==> src/rtl/elevator_motion_door_ctrl.sv <==
// Motion and door controller for a six-stop elevator car: tracks the one-hot car
// position, drives the Up/Down travel indicators and the door, and strobes request clears.
module elevator_motion_door_ctrl #(
    parameter int NUM_FLOORS  = 6,
    parameter int MOVE_CYCLES = 1
) (
    input  logic                  Clock,
    input  logic                  Reset,
    input  logic [NUM_FLOORS-1:0] inputfloors,
    input  logic                  close_btn,
    output logic [NUM_FLOORS-1:0] currentFloor,
    output logic                  Up,
    output logic                  Down,
    output logic                  door_open,
    output logic [NUM_FLOORS-1:0] closeDoor
);

    localparam int CW = (MOVE_CYCLES > 1) ? $clog2(MOVE_CYCLES) : 1;
    localparam logic [NUM_FLOORS-1:0] FLOOR_ONE = NUM_FLOORS'(1);
    localparam logic [CW-1:0]         CNT_ONE   = CW'(1);
    localparam logic [CW-1:0]         CNT_LAST  = CW'(MOVE_CYCLES - 1);

    typedef enum logic [1:0] {
        ST_IDLE      = 2'd0,
        ST_MOVE_UP   = 2'd1,
        ST_MOVE_DOWN = 2'd2,
        ST_DOOR_OPEN = 2'd3
    } state_t;

    state_t          r_state;
    logic            r_last_up;
    logic [CW-1:0]   r_cnt;

    logic [NUM_FLOORS-1:0] w_above_mask;
    logic [NUM_FLOORS-1:0] w_below_mask;
    logic                  w_req_here;
    logic                  w_req_above;
    logic                  w_req_below;
    logic                  w_go_up;
    logic                  w_go_down;

    // For a one-hot position p, p-1 covers every stop below it and its complement
    // shifted once covers every stop above; at the top floor the above mask is empty.
    assign w_below_mask = currentFloor - FLOOR_ONE;
    assign w_above_mask = ~((currentFloor << 1) - FLOOR_ONE);
    assign w_req_here   = |(inputfloors & currentFloor);
    assign w_req_above  = |(inputfloors & w_above_mask);
    assign w_req_below  = |(inputfloors & w_below_mask);
    assign w_go_up      = w_req_above & (r_last_up | ~w_req_below);
    assign w_go_down    = w_req_below & (~r_last_up | ~w_req_above);

    assign closeDoor = {NUM_FLOORS{close_btn}} & currentFloor;

    // Car state machine with registered position, direction and door outputs
    always_ff @(posedge Clock or negedge Reset) begin
        if (!Reset) begin
            r_state      <= ST_IDLE;
            currentFloor <= FLOOR_ONE;
            Up           <= 1'b0;
            Down         <= 1'b0;
            door_open    <= 1'b0;
            r_last_up    <= 1'b1;
            r_cnt        <= '0;
        end else begin
            case (r_state)
                ST_IDLE: begin
                    r_cnt <= '0;
                    if (w_req_here) begin
                        r_state   <= ST_DOOR_OPEN;
                        door_open <= 1'b1;
                    end else if (w_go_up) begin
                        r_state   <= ST_MOVE_UP;
                        Up        <= 1'b1;
                        r_last_up <= 1'b1;
                    end else if (w_go_down) begin
                        r_state   <= ST_MOVE_DOWN;
                        Down      <= 1'b1;
                        r_last_up <= 1'b0;
                    end else begin
                        r_state <= ST_IDLE;
                    end
                end
                ST_MOVE_UP: begin
                    // Arrival is judged on the registered position, one cycle after the step
                    if (w_req_here) begin
                        r_state   <= ST_DOOR_OPEN;
                        Up        <= 1'b0;
                        door_open <= 1'b1;
                        r_cnt     <= '0;
                    end else if (!w_req_above) begin
                        r_state <= ST_IDLE;
                        Up      <= 1'b0;
                        r_cnt   <= '0;
                    end else if (r_cnt == CNT_LAST) begin
                        currentFloor <= currentFloor << 1;
                        r_cnt        <= '0;
                    end else begin
                        r_cnt <= r_cnt + CNT_ONE;
                    end
                end
                ST_MOVE_DOWN: begin
                    if (w_req_here) begin
                        r_state   <= ST_DOOR_OPEN;
                        Down      <= 1'b0;
                        door_open <= 1'b1;
                        r_cnt     <= '0;
                    end else if (!w_req_below) begin
                        r_state <= ST_IDLE;
                        Down    <= 1'b0;
                        r_cnt   <= '0;
                    end else if (r_cnt == CNT_LAST) begin
                        currentFloor <= currentFloor >> 1;
                        r_cnt        <= '0;
                    end else begin
                        r_cnt <= r_cnt + CNT_ONE;
                    end
                end
                ST_DOOR_OPEN: begin
                    if (close_btn) begin
                        r_state   <= ST_IDLE;
                        door_open <= 1'b0;
                    end else begin
                        r_state <= ST_DOOR_OPEN;
                    end
                end
                default: begin
                    r_state   <= ST_IDLE;
                    Up        <= 1'b0;
                    Down      <= 1'b0;
                    door_open <= 1'b0;
                    r_cnt     <= '0;
                end
            endcase
        end
    end

endmodule

==> config.mk <==
export PLATFORM = asap7
export DESIGN_NAME = elevator_motion_door_ctrl
export DESIGN_NICKNAME = d
export VERILOG_FILES = /design/src/rtl/elevator_motion_door_ctrl.sv
export SDC_FILE = /design/constraint.sdc
export NUM_CORES = 1
export LEC_CHECK = 0
export ABC_AREA = 1
export BUFFER_PORTS_ARGS = -buffer_cell BUFx2_ASAP7_75t_R
export CORE_MARGIN = 2
export CORE_UTILIZATION = 30
export CORNER = WC
export DETAILED_ROUTE_END_ITERATION = 6
export HOLD_SLACK_MARGIN = 12.0
export SYNTH_ARGS = -nofsm -noshare
export SYNTH_HDL_FRONTEND = slang
export SYNTH_SLANG_ARGS = --single-unit
==> constraint.sdc <==
# times in ps, capacitances in fF
create_clock -name Clock -period 500 [get_ports Clock]
set_clock_uncertainty 20 [all_clocks]
set_input_delay 25 -clock Clock [delete_from_list [all_inputs] [get_ports Clock]]
set_output_delay 25 -clock Clock [all_outputs]
set_load 5 [all_outputs]
Yosys cells after proc, flatten, opt, wreduce, memory -nomap -nowiden
Index checks and enable logic that the tools add are counted.
{"block": "word_totals", "register_bits": 13, "latchBits": 0, "ram_bits": 0, "mem_bits_ro": 0, "input_bits": 9, "output_inout_bits": 15, "word_cells": 94, "mem_count": 0}
{"block": "classes", "n_addsub": 3, "mul": 0, "n_div": 0, "magnitude_cmp": 0, "n_eq_ne": 17, "shifts": 0, "muxes": 38, "n_bitwise": 13, "reduce_logical": 16}
{"cell": "2-to-1 mux 6 bit", "n": 6}
{"cell": "AND 6 bit", "n": 4}
{"cell": "!= test 2 bit, second input constant", "n": 11}
{"cell": "2-to-1 mux 1 bit", "n": 18}
{"cell": "OR reduction 6 bit", "n": 3}
{"cell": "2-to-1 mux 2 bit", "n": 8}
{"cell": "one-hot mux 6 bit (2 select lines)", "n": 1}
{"cell": "subtractor 6 x 1 -> 6 bit, second input constant", "n": 2}
{"cell": "one-hot mux 2 bit (4 select lines)", "n": 1}
{"cell": "nonzero test 2 bit", "n": 4}
{"cell": "AND reduction 7 bit", "n": 1}
{"cell": "!= test 3 bit, second input constant", "n": 2}
{"cell": "inverter 6 bit", "n": 1}
{"cell": "one-hot mux 1 bit (2 select lines)", "n": 3}
{"cell": "AND reduction 5 bit", "n": 1}
{"cell": "== test 2 bit, second input constant", "n": 2}
{"cell": "inverter 1 bit", "n": 4}
{"cell": "AND reduction 2 bit", "n": 2}
{"cell": "AND reduction 4 bit", "n": 1}
{"cell": "one-hot mux 1 bit (3 select lines)", "n": 1}
{"cell": "AND reduction 3 bit", "n": 1}
{"cell": "nonzero test 3 bit", "n": 1}
{"cell": "OR reduction 3 bit", "n": 1}
{"cell": "AND 1 bit", "n": 2}
{"cell": "other kinds (5)", "n": 6}

Longest topological paths before layout
Gate-level depths: netlist (run 1).
{"block": "depth", "depth_word": 11, "ltp_mapped": 12, "mapped_depth_nobuf": 11}

Least setup slack after synthesis (run 1)
Ideal clock, no wire load.
{"block": "synth_path", "kind": "flip-flop to flip-flop", "from": "register currentFloor[0]", "to": "register currentFloor[0]", "setup_time_ps": 36.4, "arrival_ps": 457.2, "required_time_ps": 443.6, "slack_ps": -13.6, "stages_incl_launch_ff": 11, "path_buffers": 1, "synth_period_minus_slack_ps": 513.6, "cell_sequence": "DFFASRHQNx1 -> BUFx12f -> NAND2x2 -> NOR2x1 -> AOI21x1 -> OAI21x1 -> AOI21x1 -> NAND2x2 -> OAI21x1 -> NOR2x1 -> NOR2x1"}
{"block": "synth_between", "elab_chain_len": 6, "word_cells_on_any_way": 14, "cone_classes": "add/sub (2); eq/ne (4); bitwise (4); reduce/logical (4)"}
{"element": "from (decl)", "line_no": "11", "source": "output logic [NUM_FLOORS-1:0] currentFloor,"}
{"element": "from (signal assigned)", "line_no": "95", "source": "currentFloor <= currentFloor << 1;"}
{"element": "from (signal assigned)", "line_no": "112", "source": "currentFloor <= currentFloor >> 1;"}
{"element": "subtractor 6 x 1 -> 6 bit", "line_no": "45", "source": "assign w_above_mask = ~((currentFloor << 1) - FLOOR_ONE);"}
{"element": "inverter 6 bit", "line_no": "45"}
{"element": "AND 6 bit", "line_no": "47", "source": "assign w_req_above = |(inputfloors & w_above_mask);"}
{"element": "OR reduction 6 bit", "line_no": "47"}
{"element": "!= test 2 bit (no source line)"}
{"element": "AND reduction 7 bit (no source line) (*)"}
Mark *: on every way between the ends. The rest lies on a longest branch, timed or not.
A chain may end at the register's enable or synchronous reset.

Worst setup path after layout (run 1)
{"block": "layout_path", "from": "register currentFloor[2]", "to": "register currentFloor[4]"}
Same word-level chain as after synthesis.

==> results of run 1 <==
==> logic make-up after synthesis <==
kind of cell	Yosys count
DFF	12
buffers and inverters	32
other	1
and+or+nand+nor	63
xor gates and xnor gates	1
AOI/OAI and AO/OA	40
==> worst reg2reg max path, stage delays in order, from the launching register on <==
cell         delay (ps)
DFFASRHQNx1         129
BUFx6f               51
INVx5                17
NOR2x2               18
AOI21x1              37
NOR3x1               34
NOR2x1               34
AOI21x1              38
NAND2x2              45
AOI21x1              24
NOR2x1               19
==> layer usage <==
layer	wire, um	GRT usage [%]
M4	37	1.34
M6	0	0
M3	158	6.06
M5	21	2.00
M7	0	0
M2	162	8.07
==> repair_timing <==
action,in CTS,in global routing
hold buffers,5,0
endpoints found under the hold margin,14,0
pin swaps,5,11
setup endpoints to repair,2,10
setup buffers,1,5
gates resized for setup,2,4
==> worst paths after layout <==
check                           startpoint              end  slack, ps
setup / recovery           currentFloor[2]  currentFloor[4]          8
hold / removal                   close_btn       r_state[0]         33
setup reg to reg           currentFloor[2]  currentFloor[4]          8
hold reg to reg                  r_last_up        r_last_up         65
max in group asynchronous            Reset  currentFloor[0]        366
min in group asynchronous            Reset             Down         33
==> cell type report <==
type | count | share of cell area (%)
multi-input combinational | 104 | 47.9
sequential | 12 | 19.2
timing repair buffer | 50 | 16.7
tap | 56 | 6.91
inverter | 26 | 5.43
tie | 12 | 2.22
clock buffer | 4 | 1.67
==> cell usage in the layout, fill, tap and decap left out, types with 5 or more instances in the layout <==
cell         count
BUFx3            5
TIEHIx1         12
NOR2x1          31
NAND2x1         15
OAI21x1          9
AOI21x1         18
BUFx2           45
INVx1           20
AO21x1           5
DFFASRHQNx1     12
==> where the power goes <==
part           switching [mW]  internal, mW  total, mW  leakage (nW)
sequential            0.00798        0.0364     0.0444          30.2
combinational           0.107        0.0676      0.175           203
clock                 0.00790        0.0100     0.0179          6.13
total                   0.123         0.114      0.237           239
==> registers in the layout, summed over array words and instances (netlist names) <==
register	cells
Down	1
Up	1
currentFloor	6
door_open	1
r_last_up	1
r_state	2
==> cells in the mapped netlist (2+ instances only) <==
cell and instances:
NAND3x1 2, AO21x1 5, OAI21x1 9, DFFASRHQNx1 12, INVx1 21, AND2x2 4, AOI22x1 3, NAND2x1 15
NOR2x1 33, OA21x2 2, AOI21x1 18, NAND2x2 3, INVx2 3, BUFx12f 2, BUFx3 2
==> impl_metrics.json, run 1 <==
{
  "slew_viol_final": 0,
  "finalCritPeriodShare_pct": 98.4,
  "final_area_um2": 23.6,
  "dr.pass1.iters": 2,
  "drtIter0Drc": 48,
  "ioPinCount": 24,
  "cpMostUsedCell": "AOI21x1",
  "grt_first_pass_wirelength_um": 625,
  "grt_pass1_vias": 1335,
  "path_cells": "BUFx6f > INVx5 > NOR2x2 > AOI21x1 > NOR3x1 > NOR2x1 > AOI21x1 > NAND2x2 > AOI21x1 > NOR2x1",
  "core_um2": 58.0,
  "drive_gt1_share_pct": 35.6,
  "critical_path_depth": 10,
  "ir_drop_mv": 1.66,
  "route.detailed.drc": 0,
  "slowest_stage": "DFFASRHQNx1",
  "fmax_mhz": 2030,
  "path_class": "register to register",
  "slew_headroom_pct": 66.5,
  "ys_warn_count": 1,
  "grtUsageTotal_pct": 3.54,
  "htree_levels": 1,
  "tightest_slew_ps": 107,
  "yosysSeqAreaShare_pct": 25.3,
  "slowest_delay_ps": 129,
  "portBuffers": 23,
  "async_reset_ff_share_pct": 100,
  "synth_comb_area_leader": "simple AND/OR/NAND/NOR gates",
  "avgViaCountPerCell": 5.16,
  "synthesis.area_um2": 18.0,
  "ys_seq_elements": 12,
  "area_growth_pct": 31.3,
  "rsz0062_at_grt": "true",
  "yosysTopAreaCellShare_pct": 25.3,
  "p_total_uw": 237,
  "syn_avg_cell_area_um2": 0.121,
  "required_ps": 515,
  "dominantRegCellSynth": "DFFASRHQNx1",
  "critical_path_buf_inv_count": 2,
  "start_kind": "register",
  "hold-path-cell-count": 6,
  "clk_latency_ps": 62,
  "synthTopCellsByArea": "DFFASRHQNx1 (25%), NOR2x1 (16%), AOI21x1 (12%), NAND2x1 (7.3%), OAI21x1 (5.8%)",
  "vias": 1363,
  "die_x_um": 11.7,
  "dpl_cell_area_um2": 22.2,
  "dp_hpwl_um": 318,
  "root_buffer": "BUFx2",
  "synth_top_area_cell": "DFFASRHQNx1",
  "overflow": 0,
  "nFillCells": 328,
  "layout.area.seq_um2": 4.55,
  "placed_cells": 249,
  "endpoint_kind": "register",
  "wl_per_cell_um": 1.44,
  "final_cells": 264,
  "diodes": 0,
  "multi_input_area_um2": 11.3,
  "wl_um": 380,
  "clkTransAtPathRegs_ps": 38,
  "fin_crit_ps": 492,
  "final_util_pct": 40.8,
  "cp.arrival_ps": 507,
  "synthCells": 149,
  "hold_viol_final": 0,
  "die_area_um2": 138,
  "setup_viol": 0,
  "cp_max_fo": 6,
  "initial_core_util_pct": 31.1,
  "synth_cell_type_count": 30,
  "setup_ws_ps": 8.13,
  "grt_max_degree": 13,
  "fin_tns_setup_ps": 0,
  "synthAdderAreaFrac_pct": 0,
  "min-delay-path-class": "primary input to register",
  "num_rows": 28,
  "die_h_um": 11.7,
  "crit_family": "simple AND/OR/NAND/NOR gates",
  "r2r_cells": 10,
  "cts-buffers-inserted": 3,
  "gp_congestion": 0.563,
  "clock-sinks": 12,
  "synth-simple-area-share_pct": 35.1,
  "fin_nets": 218,
  "clk_path_buf_depth": 2,
  "synth-compound-area-share_pct": 26.1,
  "hold_ws_ps": 32.8,
  "synth_xor_area_share_pct": 0.972,
  "leakage_nw": 239,
  "drtAntennaViolNets": 0,
  "power_density_mw_per_mm2": 10000,
  "drv_cap": 0,
  "tritoncts": "done",
  "status": "finished clean",
  "dpl_worst_slack_ps": 0.717
}
Power figures use the tool's default switching activity.
==> run 2: changes to the inputs <==
--- a/config.mk
+++ b/config.mk
@@ -12,6 +12,7 @@
 export CORNER = WC
 export DETAILED_ROUTE_END_ITERATION = 6
 export HOLD_SLACK_MARGIN = 12.0
+export REMOVE_ABC_BUFFERS = 1
 export SYNTH_ARGS = -nofsm -noshare
 export SYNTH_HDL_FRONTEND = slang
 export SYNTH_SLANG_ARGS = --single-unit
==> impl_metrics.json, run 2 (synthesis gave the netlist of run 1 again) <==
{
  "status": "finished clean",
  "setup_viol": 0,
  "clk_latency_ps": 59,
  "multi_input_area_um2": 11.3,
  "grt_pass1_vias": 1287,
  "portBuffers": 23,
  "fmax_mhz": 2070,
  "required_ps": 532,
  "dp_hpwl_um": 317,
  "clk_path_buf_depth": 2,
  "finalCritPeriodShare_pct": 96.8,
  "leakage_nw": 227,
  "p_total_uw": 228,
  "tightest_slew_ps": 125,
  "die_area_um2": 138,
  "clkTransAtPathRegs_ps": 33,
  "area_growth_pct": 27.5,
  "avgViaCountPerCell": 5.26,
  "largest_reg_flops": 6,
  "r2r_cells": 10,
  "tritoncts": "done",
  "drtIter0Drc": 32,
  "layout.area.seq_um2": 4.55,
  "r2r_start": "currentFloor[0]",
  "clock-sinks": 12,
  "ff2ff_setup_slack_ps": 16,
  "drive_gt1_share_pct": 32.3,
  "cp.arrival_ps": 517,
  "min-delay-path-class": "primary input to async pin",
  "fin_nets": 212,
  "htree_levels": 1,
  "cp_max_fo": 11,
  "slew_headroom_pct": 61.0,
  "dr.pass1.iters": 2,
  "endpoint_kind": "register",
  "cts-buffers-inserted": 3,
  "reg.largest.list": "currentFloor: 6 flops, r_state: 2 flops",
  "vias": 1352,
  "start_kind": "register",
  "hold_viol_final": 0,
  "initial_core_util_pct": 31.1,
  "die_h_um": 11.7,
  "grt_first_pass_wirelength_um": 625,
  "path_class": "register to register",
  "gp_congestion": 0.557,
  "drv_cap": 0,
  "wl_um": 379,
  "root_buffer": "BUFx2",
  "reg2reg_to": "r_state[1]",
  "drtAntennaViolNets": 0,
  "slew_viol_final": 0,
  "diodes": 0,
  "dpl_cell_area_um2": 22.0,
  "ir_drop_mv": 1.58,
  "top_register": "currentFloor",
  "final_area_um2": 23.0,
  "num_rows": 28,
  "die_x_um": 11.7,
  "fin_crit_ps": 484,
  "rsz0062_at_grt": "true",
  "core_um2": 58.0,
  "overflow": 0,
  "route.detailed.drc": 0,
  "final_util_pct": 39.6,
  "grt_max_degree": 13,
  "mostFrequentLayoutCell": "BUFx2",
  "nFillCells": 335,
  "wl_per_cell_um": 1.47,
  "ioPinCount": 24,
  "power_density_mw_per_mm2": 9930,
  "grtUsageTotal_pct": 3.47,
  "layout_common_cells": "BUFx2 (41), NOR2x1 (32), INVx1 (21)"
}
==> run 2: worst max-delay path, stage by stage (launching register included) <==
cell         delay, ps
DFFASRHQNx1         98
BUFx6f              46
NAND3x2             41
NOR2x1              37
OAI21x1             30
NAND2x1             19
NOR2x1              32
AOI21x1             40
NAND2x2             46
INVx1               20
OR3x1               44
==> run 2: final cells by class <==
type | count | share of cell area (%)
clock buffers | 3 | 0.952
well taps | 56 | 7.11
inverters | 26 | 5.46
repair buffers | 44 | 15.4
multi-input cells | 104 | 49.0
tie cells | 12 | 2.29
flip-flops and latches | 12 | 19.8
==> run 2: worst max path at each step <==
stage	start	endpoint	slack, ps
6_report	currentFloor[0]	r_state[1]	16
5_1_grt	currentFloor[0]	currentFloor[1]	-5
2_1_floorplan	currentFloor[0]	currentFloor[0]	-65
3_5_place_dp	currentFloor[2]	currentFloor[3]	-2
3_3_place_gp	currentFloor[2]	currentFloor[0]	0.7
4_1_cts	currentFloor[0]	r_state[1]	11
==> run 2: power breakdown <==
part | switching (mW) | leakage, nW | internal (mW) | total (mW)
logic | 0.108 | 194 | 0.0650 | 0.173
clock network | 0.00692 | 2.83 | 0.00482 | 0.0117
registers | 0.00641 | 30.2 | 0.0364 | 0.0428
total | 0.122 | 227 | 0.106 | 0.228
==> run 2: stage by stage <==
| step | setup WS [ps] | TNS (ps) | hold slack, ps | cells |
|---|---|---|---|---|
| 2_1_floorplan | -65.0 | -486 | -37.8 | 154 |
| 3_3_place_gp | 0.686 | 0 | 19.6 | 246 |
| 3_5_place_dp | -1.69 | -4.88 | 19.6 | 246 |
| 4_1_cts | 11.5 | 0 | 12.3 | 254 |
| 5_1_grt | -5.00 | -5.00 | 13.7 | 257 |
| 6_report | 15.9 | 0 | 13.8 | 257 |
==> run 2: routing by layer <==
layer  routed length [um]  vias to the layer above  part of all wire [%]  track usage [%]
M1                      -                      557                     -                -
M2                    150                      725                    40             7.68
M3                    185                       52                    49             6.88
M4                     22                       18                   5.8            0.784
M5                     21                        0                   5.5             1.52
M6                      0                        0                     0                0
M7                      0                        -                     0                0
==> run 2: timing repair <==
item                                    in CTS  in global routing
pin swaps                                    0                  9
endpoints found under the setup margin       7                  9
hold buffers                                 3                  0
setup buffers                                2                  3
endpoints found under the hold margin       12                  0
gates resized for setup                      0                  4
==> run 3: changes to the inputs <==
--- a/config.mk
+++ b/config.mk
@@ -5,7 +5,6 @@
 export SDC_FILE = /design/constraint.sdc
 export NUM_CORES = 1
 export LEC_CHECK = 0
-export ABC_AREA = 1
 export BUFFER_PORTS_ARGS = -buffer_cell BUFx2_ASAP7_75t_R
 export CORE_MARGIN = 2
 export CORE_UTILIZATION = 30
==> impl_metrics.json, run 3 <==
{
  "layout_common_cells": "BUFx2 (37), AO21x1 (15), DFFASRHQNx1 (12), TIEHIx1 (12), AND2x2 (10)",
  "top_register": "currentFloor",
  "drv_cap": 0,
  "synthTopCellsByArea": "DFFASRHQNx1 (30%), AO21x1 (8.7%), AND2x2 (5.8%), OAI22x1 (5.8%), AND3x1 (4.6%)",
  "finalCritPeriodShare_pct": 94.6,
  "synthCells": 111,
  "route.detailed.drc": 0,
  "path_cells": "BUFx6f > INVx4 > AO22x2 > AO221x1 > OR3x2 > AND2x6 > OAI22x1",
  "final_area_um2": 19.7,
  "core_um2": 47.4,
  "power_density_mw_per_mm2": 11900,
  "endpoint_kind": "register",
  "hold_viol_final": 0,
  "min-delay-path-class": "primary input to register",
  "slew_headroom_pct": 52.7,
  "drtIter0Drc": 20,
  "synth_top_area_cell": "DFFASRHQNx1",
  "slew_viol_final": 0,
  "largest_reg_flops": 6,
  "gp_congestion": 0.515,
  "dominantRegCellSynth": "DFFASRHQNx1",
  "async_reset_ff_share_pct": 100,
  "clk_path_buf_depth": 2,
  "area_growth_pct": 29.9,
  "portBuffers": 23,
  "cp_max_fo": 8,
  "setup_ws_ps": 26.9,
  "yosys-top-cells-count": "AO21x1 (15), DFFASRHQNx1 (12), AND2x2 (10)",
  "final_cells": 207,
  "num_rows": 25,
  "dpl_worst_slack_ps": 4.71,
  "overflow": 0,
  "slowest_delay_ps": 118,
  "tritoncts": "done",
  "grt_max_degree": 13,
  "start_kind": "register",
  "yosysSeqAreaShare_pct": 30.0,
  "dpl_cell_area_um2": 18.5,
  "synth_cell_type_count": 36,
  "cp.arrival_ps": 483,
  "critPathLaunch": "currentFloor[1]",
  "yosysMostFrequentCell": "AO21x1",
  "dp_hpwl_um": 285,
  "ys_seq_elements": 12,
  "die_h_um": 11.1,
  "cts-buffers-inserted": 3,
  "wl_per_cell_um": 1.71,
  "wl_um": 354,
  "drive_gt1_share_pct": 47.1,
  "dr.pass1.iters": 2,
  "clk_latency_ps": 61,
  "grt_first_pass_wirelength_um": 564,
  "setup_viol": 0,
  "vias": 1233,
  "placed_cells": 194,
  "fin_nets": 167,
  "rsz0062_at_grt": "false",
  "die_x_um": 11.1,
  "synthesis.area_um2": 15.1,
  "root_buffer": "BUFx2",
  "grt_pass1_vias": 1155,
  "die_area_um2": 123,
  "fmax_mhz": 2110,
  "crit_family": "simple AND/OR/NAND/NOR gates",
  "required_ps": 510,
  "initial_core_util_pct": 32.0,
  "htree_levels": 1,
  "tightest_slew_ps": 151,
  "clock-sinks": 12,
  "grtUsageTotal_pct": 3.53,
  "avgViaCountPerCell": 5.96,
  "fin_tns_setup_ps": 0,
  "ioPinCount": 24,
  "ys_warn_count": 1,
  "ff2ff_setup_slack_ps": 27,
  "hold_ws_ps": 24.4,
  "r2r_start": "currentFloor[1]",
  "yosysTopAreaCellShare_pct": 30.0,
  "fin_crit_ps": 473,
  "clkTransAtPathRegs_ps": 36,
  "path_class": "register to register",
  "drtAntennaViolNets": 0,
  "leakage_nw": 197,
  "ir_drop_mv": 1.95,
  "slowest_stage": "DFFASRHQNx1",
  "mostFrequentLayoutCell": "BUFx2",
  "hp-start": "close_btn",
  "diodes": 0,
  "reg.largest.list": "currentFloor: 6 flops, r_state: 2 flops",
  "syn_avg_cell_area_um2": 0.136,
  "status": "finished clean",
  "critical_path_buf_inv_count": 2
}
-- run 3: cell types whose count changed in the layout (fill, tap and decap cells not counted), moves of 7 or more --
cell	before	now
NAND2x1	15	4
AOI21x1	18	2
AO21x1	5	15
NOR2x1	32	2
AND3x1	1	8
INVx1	21	6
-- run 3: through the flow --
step | util, % | power [mW]
5_1_grt | 41.5 | 0.244
4_1_cts | 40.7 | 0.229
3_3_place_gp | 39.0 | 0.209
2_1_floorplan | - | 0.177
6_report | 41.5 | 0.233
3_5_place_dp | 39.0 | 0.211
-- run 3: per-layer routing --
layer  vias to the layer above  GRT usage, %  wire length (um)
M1                         471             -                 -
M2                         687          7.95               143
M3                          65          6.95               175
M4                          10          1.24                29
M5                           0         0.905                 5
M6                           0             0                 0
M7                           -             0                 0
-- run 3: final cells by class --
| cell class | count | area, um2 |
|---|---|---|
| tie cells | 12 | 0.525 |
| flip-flops and latches | 12 | 4.55 |
| fillers | 243 | 27.7 |
| clock buffers | 4 | 0.394 |
| multi-input cells | 79 | 9.10 |
| well taps | 50 | 1.46 |
| inverters | 12 | 0.656 |
| repair buffers | 38 | 3.00 |
-- run 3: logic make-up (layout without fill, tap and decap cells) --
group	count (synthesis)	in the layout	share of synthesized area, %
AO/OA/AOI/OAI	43	43	34.1
AND/OR/NAND/NOR	33	33	22.4
buffers and inverters	19	54	9.72
flip-flops	12	12	30.0
XOR/XNOR	3	3	3.46
other	1	12	0.289
-- run 3: tightest hold or removal path: cells and delay by family --
kind	cells	cell delay [ps]
buf+inv	3	94
compound gates	1	13
-- run 3: power breakdown --
part           switching (mW)  internal [mW]  leakage [nW]
logic                  0.0919         0.0759           163
clock network         0.00770         0.0100          6.13
registers              0.0131         0.0347          27.5
-- run 3: repair_timing --
action | 4_1_cts | 5_1_grt
endpoints found under the setup margin | 0 | 7
resized for setup | 0 | 1
setup buffers | 0 | 3
hold buffers | 6 | 0
endpoints found under the hold margin | 13 | 0
-- run 3: final timing paths --
| kind | to | cells after the start |
|---|---|---|
| max in group asynchronous | currentFloor[0] | 5 |
| setup / recovery | currentFloor[4] | 7 |
| min in group asynchronous | Up | 5 |
| hold / removal | door_open | 4 |
| hold reg to reg | door_open | 1 |
| setup reg to reg | currentFloor[4] | 7 |
